`config.mk`:
```
export PLATFORM = asap7
export DESIGN_NAME = fault_event_logger
export DESIGN_NICKNAME = d
export VERILOG_FILES = /design/src/rtl/fault_log_pkg.sv /design/src/rtl/sync_fifo.sv /design/src/rtl/fault_event_logger.sv
export SDC_FILE = /design/constraint.sdc
export NUM_CORES = 1
export LEC_CHECK = 0
export ABC_CLOCK_PERIOD_IN_PS = 880
export BUFFER_PORTS_ARGS = -buffer_cell BUFx2_ASAP7_75t_R
export CAP_MARGIN = 20
export CELL_PAD_IN_SITES_DETAIL_PLACEMENT = 2
export CELL_PAD_IN_SITES_GLOBAL_PLACEMENT = 2
export CORE_ASPECT_RATIO = 0.5
export CORE_MARGIN = 1.5
export CORE_UTILIZATION = 39
export CORNER = TC
export CTS_CLUSTER_DIAMETER = 10
export DETAILED_ROUTE_END_ITERATION = 10
export MAX_ROUTING_LAYER = M5
export PLACE_DENSITY_LB_ADDON = 0.1
export SYNTH_ARGS = -nofsm -noshare
export SYNTH_HDL_FRONTEND = slang
export SYNTH_SLANG_ARGS = --single-unit
```
`constraint.sdc`:
```
# times in ps, capacitances in fF
create_clock -name clk -period 880 [get_ports clk]
set_input_delay 132 -clock clk [delete_from_list [all_inputs] [get_ports clk]]
set_output_delay 132 -clock clk [all_outputs]
set_load 1 [all_outputs]
```
`src/rtl/fault_log_pkg.sv`:
```
// Shared constants for the fault event logger: source bit map, fatal mask
// and the event entry width helper.
package fault_log_pkg;

  localparam int SRC_S_IMEM = 0;
  localparam int SRC_D_IMEM = 1;
  localparam int SRC_S_DMEM = 2;
  localparam int SRC_D_DMEM = 3;
  localparam int SRC_HW     = 4;
  localparam int SRC_MUX    = 5;

  // Uncorrectable ECC (bits 1, 3) and ALU hardware fault (bit 4) are fatal.
  localparam logic [5:0] FATAL_MASK = 6'b011010;

  function automatic int ENTRY_W(input int ts_w, input int num_src);
    return ts_w + num_src;
  endfunction

endpackage

```
`src/rtl/sync_fifo.sv`:
```
// Synchronous FIFO with separate level tracking; push while full is accepted
// only when a pop frees the head slot on the same edge.
module sync_fifo #(
  parameter int WIDTH = 8,
  parameter int DEPTH = 8
) (
  input  logic                     clk,
  input  logic                     rst,
  input  logic                     clr,
  input  logic                     push,
  input  logic                     pop,
  input  logic [WIDTH-1:0]         din,
  output logic [WIDTH-1:0]         dout,
  output logic                     full,
  output logic                     empty,
  output logic [$clog2(DEPTH):0]   level
);

  localparam int AW = $clog2(DEPTH);

  logic [WIDTH-1:0] mem_q [DEPTH];
  logic [WIDTH-1:0] mem_d [DEPTH];
  logic [AW-1:0]    wr_q, wr_d, rd_q, rd_d;
  logic [AW:0]      lvl_q, lvl_d;
  logic             do_push, do_pop;

  assign full  = (lvl_q == (AW+1)'(DEPTH));
  assign empty = (lvl_q == '0);
  assign dout  = mem_q[rd_q];
  assign level = lvl_q;

  always_comb begin
    do_pop  = pop & ~empty;
    do_push = push & (~full | do_pop);
    mem_d   = mem_q;
    wr_d    = wr_q;
    rd_d    = rd_q;
    lvl_d   = lvl_q;
    if (clr) begin
      wr_d  = '0;
      rd_d  = '0;
      lvl_d = '0;
    end else begin
      // When full, wr_q == rd_q: the write lands in the slot being popped.
      if (do_push) begin
        mem_d[wr_q] = din;
        wr_d        = wr_q + 1'b1;
      end
      if (do_pop) rd_d = rd_q + 1'b1;
      case ({do_push, do_pop})
        2'b10:   lvl_d = lvl_q + 1'b1;
        2'b01:   lvl_d = lvl_q - 1'b1;
        default: lvl_d = lvl_q;
      endcase
    end
  end

  always_ff @(posedge clk or posedge rst) begin
    if (rst) begin
      for (int unsigned i = 0; i < DEPTH; i++) mem_q[i] <= '0;
      wr_q  <= '0;
      rd_q  <= '0;
      lvl_q <= '0;
    end else begin
      mem_q <= mem_d;
      wr_q  <= wr_d;
      rd_q  <= rd_d;
      lvl_q <= lvl_d;
    end
  end

endmodule

```
`src/rtl/fault_event_logger.sv`:
```
// Converts pipeline fault levels into timestamped rise events, with sticky
// status, per-source saturating counters and a drainable event FIFO.
module fault_event_logger
  import fault_log_pkg::*;
#(
  parameter int NUM_SRC = 6,
  parameter int DEPTH   = 8,
  parameter int TS_W    = 16,
  parameter int CNT_W   = 8
) (
  input  logic                         clk,
  input  logic                         rst,
  input  logic [NUM_SRC-1:0]           err_in,
  input  logic                         clear_i,
  output logic                         evt_valid,
  input  logic                         evt_ready,
  output logic [TS_W+NUM_SRC-1:0]      evt_data,
  output logic [$clog2(DEPTH):0]       fifo_level,
  output logic [NUM_SRC-1:0]           sticky_o,
  input  logic [$clog2(NUM_SRC)-1:0]   cnt_sel,
  output logic [CNT_W-1:0]             cnt_o,
  output logic                         overflow_o,
  output logic [CNT_W-1:0]             drop_cnt_o,
  output logic                         fatal_o
);

  localparam int EW    = ENTRY_W(TS_W, NUM_SRC);
  localparam int SEL_W = $clog2(NUM_SRC);
  localparam logic [NUM_SRC-1:0] FMASK = NUM_SRC'(FATAL_MASK);

  logic [TS_W-1:0]    ts_q, ts_d;
  logic [NUM_SRC-1:0] prev_q, prev_d;
  logic [NUM_SRC-1:0] sticky_q, sticky_d;
  logic [CNT_W-1:0]   cnt_q [NUM_SRC];
  logic [CNT_W-1:0]   cnt_d [NUM_SRC];
  logic               ovf_q, ovf_d;
  logic [CNT_W-1:0]   drop_q, drop_d;
  logic               fatal_q, fatal_d;

  logic [NUM_SRC-1:0] rise;
  logic               fire, pop, drop;
  logic               fifo_full, fifo_empty;

  sync_fifo #(
    .WIDTH (EW),
    .DEPTH (DEPTH)
  ) u_fifo (
    .clk   (clk),
    .rst   (rst),
    .clr   (clear_i),
    .push  (fire),
    .pop   (pop),
    .din   ({ts_q, rise}),
    .dout  (evt_data),
    .full  (fifo_full),
    .empty (fifo_empty),
    .level (fifo_level)
  );

  always_comb begin
    rise     = err_in & ~prev_q;
    fire     = (|rise) & ~clear_i;
    pop      = ~fifo_empty & evt_ready & ~clear_i;
    drop     = fire & fifo_full & ~pop;
    ts_d     = ts_q + 1'b1;
    prev_d   = err_in;
    sticky_d = sticky_q;
    cnt_d    = cnt_q;
    ovf_d    = ovf_q;
    drop_d   = drop_q;
    if (clear_i) begin
      sticky_d = '0;
      for (int unsigned i = 0; i < NUM_SRC; i++) cnt_d[i] = '0;
      ovf_d    = 1'b0;
      drop_d   = '0;
    end else begin
      sticky_d = sticky_q | rise;
      for (int unsigned i = 0; i < NUM_SRC; i++)
        if (rise[i] && cnt_q[i] != '1) cnt_d[i] = cnt_q[i] + 1'b1;
      if (drop) begin
        ovf_d = 1'b1;
        if (drop_q != '1) drop_d = drop_q + 1'b1;
      end
    end
    fatal_d = |(sticky_d & FMASK);
  end

  always_comb begin
    cnt_o = '0;
    for (int unsigned i = 0; i < NUM_SRC; i++)
      if (cnt_sel == SEL_W'(i)) cnt_o = cnt_q[i];
  end

  always_ff @(posedge clk or posedge rst) begin
    if (rst) begin
      ts_q     <= '0;
      prev_q   <= '0;
      sticky_q <= '0;
      for (int unsigned i = 0; i < NUM_SRC; i++) cnt_q[i] <= '0;
      ovf_q    <= 1'b0;
      drop_q   <= '0;
      fatal_q  <= 1'b0;
    end else begin
      ts_q     <= ts_d;
      prev_q   <= prev_d;
      sticky_q <= sticky_d;
      cnt_q    <= cnt_d;
      ovf_q    <= ovf_d;
      drop_q   <= drop_d;
      fatal_q  <= fatal_d;
    end
  end

  assign evt_valid  = ~fifo_empty;
  assign sticky_o   = sticky_q;
  assign overflow_o = ovf_q;
  assign drop_cnt_o = drop_q;
  assign fatal_o    = fatal_q;

endmodule

```
==> results of run 1 <==
==> synth_stat cells, types with 3 or more instances <==
| cell type | instances |
|---|---|
| AO22x1 | 3 |
| AND4x1 | 7 |
| OAI21x1 | 21 |
| INVx1 | 152 |
| XOR2x2 | 14 |
| OAI22x1 | 5 |
| BUFx2 | 107 |
| OR3x1 | 50 |
| XNOR2x2 | 24 |
| OA21x2 | 103 |
| AND2x2 | 136 |
| OR5x1 | 10 |
| AOI21x1 | 75 |
| NAND3x1 | 3 |
| NOR3x1 | 4 |
| OR2x2 | 10 |
| AND3x1 | 22 |
| NAND2x1 | 157 |
| DFFASRHQNx1 | 272 |
| AOI211x1 | 6 |
| OA211x2 | 77 |
| OR4x1 | 10 |
| AND5x1 | 10 |
| AO21x1 | 122 |
| OA22x2 | 8 |
| NOR2x1 | 72 |
==> cell families after synthesis <==
group / share of synthesized area [%]
AOI/OAI and AO/OA: 21.4
other: 0.0204
DFF: 48.1
and+or+nand+nor: 20.7
adders and majority gates: 0.0952
buffers and inverters: 6.81
xor gates and xnor gates: 2.84
==> cell type report <==
class	count	area (um2)	share of cell area, %
multi-input cells	958	96.6	40.9
repair buffers	78	6.84	2.89
tie cells	272	11.9	5.04
flip-flops and latches	272	103	43.7
clock buffers	22	5.64	2.39
well taps	151	4.40	1.86
clock inverters	5	0.933	0.395
inverters	152	6.77	2.86
==> state kept, by name, summed over array words and instances, names as in the netlist <==
register / flops
cnt_q: 48
drop_cnt_o: 8
fatal_o: 1
overflow_o: 1
prev_q: 6
sticky_o: 6
ts_q: 16
u_fifo.level: 4
u_fifo.mem_q: 176
u_fifo.rd_q: 3
u_fifo.wr_q: 3
==> critical path: stages, from the launching register on <==
cell and delay [ps]:
DFFASRHQNx1 56, BUFx3 65, INVx1 95, BUFx3 60
OA211x2 55, OR3x1 30, OA21x2 19, BUFx2 21
==> through the flow <==
step | total power [mW] | hold WS [ps]
2_1_floorplan | 0.654 | 48.7
3_3_place_gp | 0.703 | 58.4
3_5_place_dp | 0.708 | 59.0
4_1_cts | 0.980 | 41.9
5_1_grt | 1.01 | 42.0
6_report | 0.972 | 48.9
==> routing by layer <==
layer	GRT usage, %	vias up
M3	18.5	416
M2	20.4	8696
M7	-	-
M6	-	0
M5	1.11	0
M4	1.31	79
M1	-	5172
==> power by group <==
part,internal (mW),total [mW],switching (mW),leakage (nW)
Sequential,0.369,0.407,0.0381,45.0
Clock,0.137,0.272,0.134,9.31
Combinational,0.152,0.293,0.141,120
==> final timing paths <==
kind | start | depth (start not counted) | to | slack [ps]
min in group asynchronous | rst | 2 | drop_cnt_o[7]$_DFFE_PP0P_ | 55
max | u_fifo.rd_q[0]$_DFFE_PP0P_ | 7 | evt_data[14] | 234
min | err_in[4] | 1 | prev_q[4]$_DFF_PP0_ | 49
max in group asynchronous | rst | 3 | u_fifo.mem_q[61]$_DFFE_PP0P_ | 612
min reg2reg | u_fifo.mem_q[174]$_DFFE_PP0P_ | 1 | u_fifo.mem_q[174]$_DFFE_PP0P_ | 58
max reg2reg | prev_q[5]$_DFF_PP0_ | 6 | u_fifo.mem_q[91]$_DFFE_PP0P_ | 403
==> impl_results.md, run 1 <==
- Final WL: 5.08 mm
- TritonCTS clock tree: built
- CP arrival: 514 ps
- DP HPWL: 3.34 mm
- Post-synth ARST share: 100%
- H-Tree Depth: 1
- Die area: 708 um2
- M4 WL: 224 um
- Syn Area/Cell: 0.144 um2
- Share of cells above drive strength 1: 27.5%
- Top_reg_cell synth: DFFASRHQNx1
- Worst skew pair latency: 88 ps
- Post-cts resize count: 0
- IO Port Bufs: 63
- Placer Congestion: 0.566
- GRT Resource Usage Total: 11.1%
- N_diodes: 0
- Yosys top cell by area: DFFASRHQNx1
- Starting Density: 40.0%
- CP required: 748 ps
- Routed Antenna Nets: 0
- Cells after synthesis: 1,491
- Setup ws final: 234 ps
- Register area share after synthesis: 48.1%
- Fill cells: 3,294
- Final hold viol count: 0
- Row count: 60
- Via Count: 14,400
- Grt ovf: 0
- Setup Viol. Count Final: 0
- # clock sinks: 272
- # IOs: 64
- Drt initial violations: 257
- Relative slew slack: 14.0%
- Post-DP Area: 229 um2
- Cts bufs inserted: 16
- Area Growth Syn to Fin: 10.2%
- Most frequent cells in the layout: 272 x DFFASRHQNx1, 272 x TIEHIx1, 157 x NAND2x1
- Number of global-route vias before repair: 13,900
- Highest routed layer: M5
- Largest net degree at the start of global routing: 179
- Synthesized area: 214 um2
- Pre-CTS setup slack: 322 ps
- Tcrit/Tclk final: 73.4%
- Core Region: 536 um2
- VDD IR-drop max: 1.85 mV
- Total of max-cap violations: 0
- Clk slew on worst S/H paths: 21 ps
- Fin Clk Skew: 8.65 ps
- Final Non-Filler Cells: 1,910
- RSZ-0062 raised after global routing: no
- Status: completed
- Chip width: 36.2 um
- Die Y: 19.6 um
- Placed cells: 1,881
- Fmax: 1.55 GHz
- M2 wire length: 2.14 mm
- Fin area: 236 um2
- Hold Crit Class: primary input to flip-flop
- Worst Setup Start Kind: flip-flop
- Yosys Warn Count: 1
- Vias per cell: 7.52
- Clock root buffer: BUFx8
- Crit Path Max Fanout: 48
- P per Cell Area: 4120 nW/um2
- Ranking of synthesized cells by area: DFFASRHQNx1 48%, NAND2x1 6.4%, AND2x2 5.5%
- Drt wl/cell: 2.66 um
- Crit Path Class: flip-flop to output port
- Routed wl M3: 2.62 mm
- Drt first pass iters: 4
- Post-CTS setup buffers: 0
- Nets@finish: 1,764
- Hold-fix buffers, CTS: 0
- Slew @ Worst Pin: 275 ps
- Clock Tree Buf Depth: 3
- Max Slew Vio Count: 0
- Final setup TNS: 0 ps
- Synth cell types: 35
- Number of synthesized register bits: 272
- First-pass GRT wire length: 7.82 mm
- Final Critical Period: 646 ps
- Leak: 175 nW
- Synth top area share: 48.1%
- Final core utilization: 44.0%
- DRC Markers: 0
- Setup crit end kind: output port
No activity file was read; power rests on OpenSTA's default activity.
==> inputs of run 2 (changes only) <==
ABC_CLOCK_PERIOD_IN_PS = 550   (was 880)
clock period = 550 ps   (was 880 ps; I/O delays follow)
==> impl_results.md, run 2 (synthesis results as in run 1) <==
- Status: completed
- Worst Setup Start Kind: flip-flop
- R2r endpoint: u_fifo.level[2]$_DFFE_PP0P_
- CP required: 468 ps (-280 ps)
- GRT Resource Usage Total: 11.2% (+0.10 points)
- Fill cells: 3,276 (-0.55%)
- Placed cells: 1,890 (+0.48%)
- Final WL: 5.15 mm (+1.2%)
- Fin Clk Skew: 9.25 ps (+0.597 ps)
- Leak: 175 nW (+0.26%)
- Setup Viol. Count Final: 0 (unchanged)
- Area Growth Syn to Fin: 10.4%
- Drt wl/cell: 2.68 um (+0.61%)
- VDD IR-drop max: 2.48 mV (+34%)
- Worst skew pair latency: 87 ps (about the same)
- Chip width: 36.2 um (unchanged)
- H-Tree Depth: 1 (unchanged)
- Final setup TNS: 0 ps (unchanged)
- Fmax: 2.01 GHz
- Hold Crit Class: primary input to asynchronous set/reset pin
- Row count: 60 (unchanged)
- # clock sinks: 272 (unchanged)
- Drt first pass iters: 4 (unchanged)
- Hold slack: 12.4 ps (-36.6 ps)
- DRC Markers: 0 (unchanged)
- Largest net degree at the start of global routing: 179 (unchanged)
- Slew @ Worst Pin: 251 ps (-24.0 ps)
- # IOs: 64 (unchanged)
- IO Port Bufs: 63 (unchanged)
- Post-cts resize count: 0 (unchanged)
- Clock root buffer: BUFx8
- Total of max-cap violations: 0 (unchanged)
- Tcrit/Tclk final: 90.7%
- Final hold viol count: 0 (unchanged)
- Via Count: 14,500 (+0.87%)
- Power, Total: 1.55 mW (+60%)
- Final Critical Period: 499 ps
- Crit Path Class: flip-flop to output port
- Setup crit end kind: output port
- Crit Path Max Fanout: 23 (-52%)
- Starting Density: 40.0% (unchanged)
- R2R Path Start: prev_q[5]$_DFF_PP0_
- Crit-path max cell delay: 113 ps (+18 ps)
- Nets@finish: 1,777 (+0.74%)
- Core Region: 536 um2 (unchanged)
- Vias per cell: 7.54 (+0.24%)
- Grt ovf: 0 (unchanged)
- TritonCTS clock tree: built
- Number of global-route vias before repair: 14,100 (+0.90%)
- Routed Antenna Nets: 0 (unchanged)
- Share of cells above drive strength 1: 28.0% (+0.49 points)
- Relative slew slack: 21.5% (+7.5 points)
- Max Slew Vio Count: 0 (unchanged)
- Most frequent cells in the layout: 272 x DFFASRHQNx1, 272 x TIEHIx1, 157 x NAND2x1
- R2R setup slack: 140 ps (-263 ps)
- N_diodes: 0 (unchanged)
- Die area: 708 um2 (unchanged)
- CP arrival: 416 ps (-98 ps)
- Die Y: 19.6 um (unchanged)
- Clock Tree Buf Depth: 3 (unchanged)
- R2r worst-path depth: 10 (+4)
- RSZ-0062 raised after global routing: no
- Slowest library cell on the worst path: INVx1
- Top reg by flops: u_fifo.mem_q
- First-pass GRT wire length: 7.87 mm (+0.58%)
- DP HPWL: 3.26 mm (-2.4%)
- Max reg flops: 176 (unchanged)
- Final core utilization: 44.1% (+0.095 points)
- P per Cell Area: 6570 nW/um2 (+60%)
- Final Non-Filler Cells: 1,922 (+0.63%)
- Placer Congestion: 0.571 (+0.79%)
- Top flop regs: u_fifo.mem_q x176, cnt_q x48, ts_q x16
- Crit path cell chain: BUFx3 > INVx1 > OR3x1 > OA21x2 > BUFx2
- Drt initial violations: 292 (+14%)
- Clk slew on worst S/H paths: 17 ps (-3 ps)
- Cts bufs inserted: 16 (unchanged)
run 2: changes by cell type in the layout (fill, tap and decap cells not counted), sizes merged:
cell	previous run	this run
BUF	100	113
CKINVDC	2	1
run 2: critical path, delay by kind of cell (launching register included):
family	cells	cell delay [ps]
compound gates	1	23
buf+inv	3	181
flops	1	55
simple gates	1	60
run 2: layout make-up:
| cell class | instances | area [um2] | share of cell area (%) |
|---|---|---|---|
| Clock buffer | 22 | 5.72 | 2.41 |
| Clock inverter | 4 | 0.612 | 0.259 |
| Inverter | 152 | 6.77 | 2.86 |
| Multi-Input combinational cell | 958 | 96.6 | 40.8 |
| Sequential cell | 272 | 103 | 43.6 |
| Tap cell | 151 | 4.40 | 1.86 |
| Tie cell | 272 | 11.9 | 5.03 |
| Timing Repair Buffer | 91 | 7.60 | 3.21 |
run 2: where the power goes:
part	switching (mW)	internal (mW)
sequential	0.0606	0.591
clock	0.214	0.221
combinational	0.225	0.243
run 2: layer usage:
layer  up-vias  GRT usage (%)  wire (um)
M3         452           18.9       2660
M7           -              -          0
M1        5197              -          -
M5           0           1.02         90
M2        8758           20.3       2140
M6           0              -          0
M4          81           1.35        252
run 2: worst max path at each step:
stage / startpoint / to / slack (ps) / depth (start not counted)
global route: u_fifo.rd_q[2]$_DFFE_PP0P_ / evt_data[8] / 28 / 5
CTS: u_fifo.rd_q[2]$_DFFE_PP0P_ / evt_data[8] / 42 / 5
floorplan: rst / cnt_q[0]$_DFFE_PP0P_ / 100 / 1
finish: u_fifo.rd_q[2]$_DFFE_PP0P_ / evt_data[8] / 51 / 5
detailed placement: err_in[5] / u_fifo.level[2]$_DFFE_PP0P_ / 110 / 11
global placement: err_in[4] / u_fifo.mem_q[114]$_DFFE_PP0P_ / 122 / 8
run 2: metrics by stage:
step                      instance area, um2  worst slack, ps
final                                    237             51.4
after CTS                                237             41.6
after global placement                   230              122
after detailed placement                 230              110
after global routing                     237             27.8
after floorplan                          226             99.8
run 2: what timing repair did:
action | in CTS | in global routing
hold buffers | 6 | 0
setup buffers | 0 | 0
hold endpoints to repair | 6 | 0
==> inputs of run 3 (changes only) <==
CORE_UTILIZATION = 40   (was 39)
CTS_BUF_LIST = BUFx8_ASAP7_75t_R   (was unset)
TNS_END_PERCENT = 5   (was unset)
==> impl_results.md, run 3 (synthesis results as in run 1) <==
- Post-DP Area: 231 um2 (+0.41%)
- Clk pwr share: 28.7% (+0.7 points)
- Relative slew slack: 23.1% (+1.5 points)
- Via Count: 14,500 (+0.30%)
- N_diodes: 0 (unchanged)
- CP arrival: 424 ps (+8 ps)
- Slew @ Worst Pin: 246 ps (-4.92 ps)
- Fin area: 239 um2 (+0.87%)
- Final hold viol count: 0 (unchanged)
- Max Slew Vio Count: 0 (unchanged)
- Slowest library cell on the worst path: DFFASRHQNx1
- Die area: 692 um2 (-2.2%)
- Vias per cell: 7.40 (-1.8%)
- Hold Crit Depth: 2
- Drt wl/cell: 2.62 um (-2.2%)
- Core Region: 530 um2 (-1.1%)
- VDD IR-drop max: 2.73 mV (+10%)
- Crit-path max cell delay: 142 ps (+29 ps)
- Starting Density: 40.4% (+0.46 points)
- Fin Clk Skew: 6.73 ps (-2.51 ps)
- TritonCTS clock tree: built
- Fill cells: 3,323 (+1.4%)
- M3 Use GR: 19.6% (+0.67 points)
- Setup crit end kind: output port
- Hold Crit Class: primary input to flip-flop
- # IOs: 64 (unchanged)
- Number of global-route vias before repair: 14,400 (+2.2%)
- Placer Congestion: 0.581 (+1.8%)
- Largest net degree at the start of global routing: 94 (-47%)
- Row count: 60 (unchanged)
- Routed Antenna Nets: 0 (unchanged)
- Placed cells: 1,902 (+0.63%)
- Worst skew pair latency: 88 ps (about the same)
- IO Port Bufs: 63 (unchanged)
- NetSw: 501 uW (+0.24%)
- Sequential cell fraction of total power: 41.6% (-0.3 points)
- Tcrit/Tclk final: 92.1% (+1.4 points)
- Crit path cell chain: BUFx3 > NAND2x1 > OA211x2 > OR3x1 > OA21x2 > BUFx2
- Switching share of power: 31.8% (-0.35 points)
- # clock sinks: 272 (unchanged)
- First-pass GRT wire length: 7.89 mm (+0.36%)
- Crit Path Max Fanout: 17 (-26%)
- Final Non-Filler Cells: 1,963 (+2.1%)
- Status: completed
- Max reg flops: 176 (unchanged)
- Clock root buffer: BUFx8
- GRT Max-Usage Layer: M2
- Setup Viol. Count Final: 0 (unchanged)
- Top flop regs: u_fifo.mem_q x176, cnt_q x48, ts_q x16
- Share of cells above drive strength 1: 28.9% (+0.91 points)
- DRC Markers: 0 (unchanged)
- R2r worst-path depth: 10 (unchanged)
- H-Tree Depth: 1 (unchanged)
- CP required: 468 ps (about the same)
- Nets@finish: 1,804 (+1.5%)
- Final core utilization: 45.0% (+0.90 points)
- Chip width: 35.7 um (-1.2%)
- Internal: 1.07 mW (+1.9%)
- Area Growth Syn to Fin: 11.4%
- Area of the multi-input gates: 96.6 um2 (unchanged)
- Final Critical Period: 506 ps (+7.82 ps)
- RSZ-0062 raised after global routing: no
- Drt initial violations: 347 (+19%)
- DP HPWL: 3.38 mm (+3.8%)
- Crit Path Class: flip-flop to output port
- Total of max-cap violations: 0 (unchanged)
- Top reg by flops: u_fifo.mem_q
- Drt first pass iters: 3 (-1)
- Fmax: 1.97 GHz (-1.5%)
- Final WL: 5.14 mm (-0.12%)
- Hold slack: 15.2 ps (+2.79 ps)
- M4 Usage GRT: 1.42% (+0.073 points)
- Cts bufs inserted: 31 (+15)
- Gate power share: 29.7% (-0.4 points)
- FF/Latch Area: 103 um2 (unchanged)
- Leak: 177 nW (+1.3%)
- P per Cell Area: 6600 nW/um2 (+0.45%)
- Worst Setup Start Kind: flip-flop
- Grt ovf: 0 (unchanged)
- Most frequent cells in the layout: 272 x DFFASRHQNx1, 272 x TIEHIx1, 163 x INVx1
- Clock Tree Buf Depth: 3 (unchanged)
- GRT Resource Usage Total: 11.6% (+0.36 points)
- Post-CTS setup buffers: 0 (unchanged)
- GR Util M2: 20.8% (+0.47 points)
- Clk slew on worst S/H paths: 16 ps (about the same)
- Final setup TNS: 0 ps (unchanged)
- Die Y: 19.4 um (-1.1%)
run 3: cell count changes in the layout (fill, tap and decap cells not counted), sizes merged:
cell / previous run / this run
INV: 155 / 169
CKINVDC: 1 / 0
BUF: 113 / 141
run 3: worst paths after layout:
kind / from / to / slack (ps)
worst max-delay path: u_fifo.rd_q[1]$_DFFE_PP0P_ / evt_data[10] / 44
worst min-delay path: err_in[4] / prev_q[4]$_DFF_PP0_ / 15
worst max register to register: prev_q[4]$_DFF_PP0_ / u_fifo.level[2]$_DFFE_PP0P_ / 152
worst min register to register: u_fifo.mem_q[143]$_DFFE_PP0P_ / u_fifo.mem_q[143]$_DFFE_PP0P_ / 58
max in group asynchronous: rst / u_fifo.mem_q[76]$_DFFE_PP0P_ / 368
min in group asynchronous: rst / prev_q[2]$_DFF_PP0_ / 15
run 3: metrics by stage:
stage | total power, mW | worst slack, ps
after detailed placement | 1.14 | 122
after global placement | 1.13 | 130
after floorplan | 1.05 | 99.8
final | 1.58 | 43.6
after CTS | 1.59 | 33.7
after global routing | 1.64 | 21.1
run 3: layer usage:
layer	part of all wire, %	wire length, um
M4	4.5	233
M7	0	0
M6	0	0
M3	52	2660
M2	41	2130
M5	2.2	111
run 3: power groups by stage:
stage	sequential, mW	clock [mW]	combinational (mW)
5_1_grt	0.661	0.480	0.497
3_3_place_gp	0.665	0	0.461
4_1_cts	0.656	0.460	0.472
6_report	0.655	0.453	0.468
2_1_floorplan	0.657	0	0.390
3_5_place_dp	0.667	0	0.469
run 3: critical path: cells and delay by family (launching register included):
family / cells / cell delay, ps
AO/OA/AOI/OAI: 2 / 58
buffers and inverters: 2 / 81
AND/OR/NAND/NOR: 2 / 45
flip-flops: 1 / 142
run 3: area by class of cell:
class                   count  share of cell area, %
clock inverters            17                  0.342
well taps                 151                   1.84
repair buffers            103                   3.57
inverters                 152                   2.83
clock buffers              38                   2.78
tie cells                 272                   4.98
multi-input cells         958                   40.5
flip-flops and latches    272                   43.2
run 3: what timing repair did:
action,CTS,global route
hold endpoints to repair,6,0
resized for setup,0,0
hold buffers,6,0
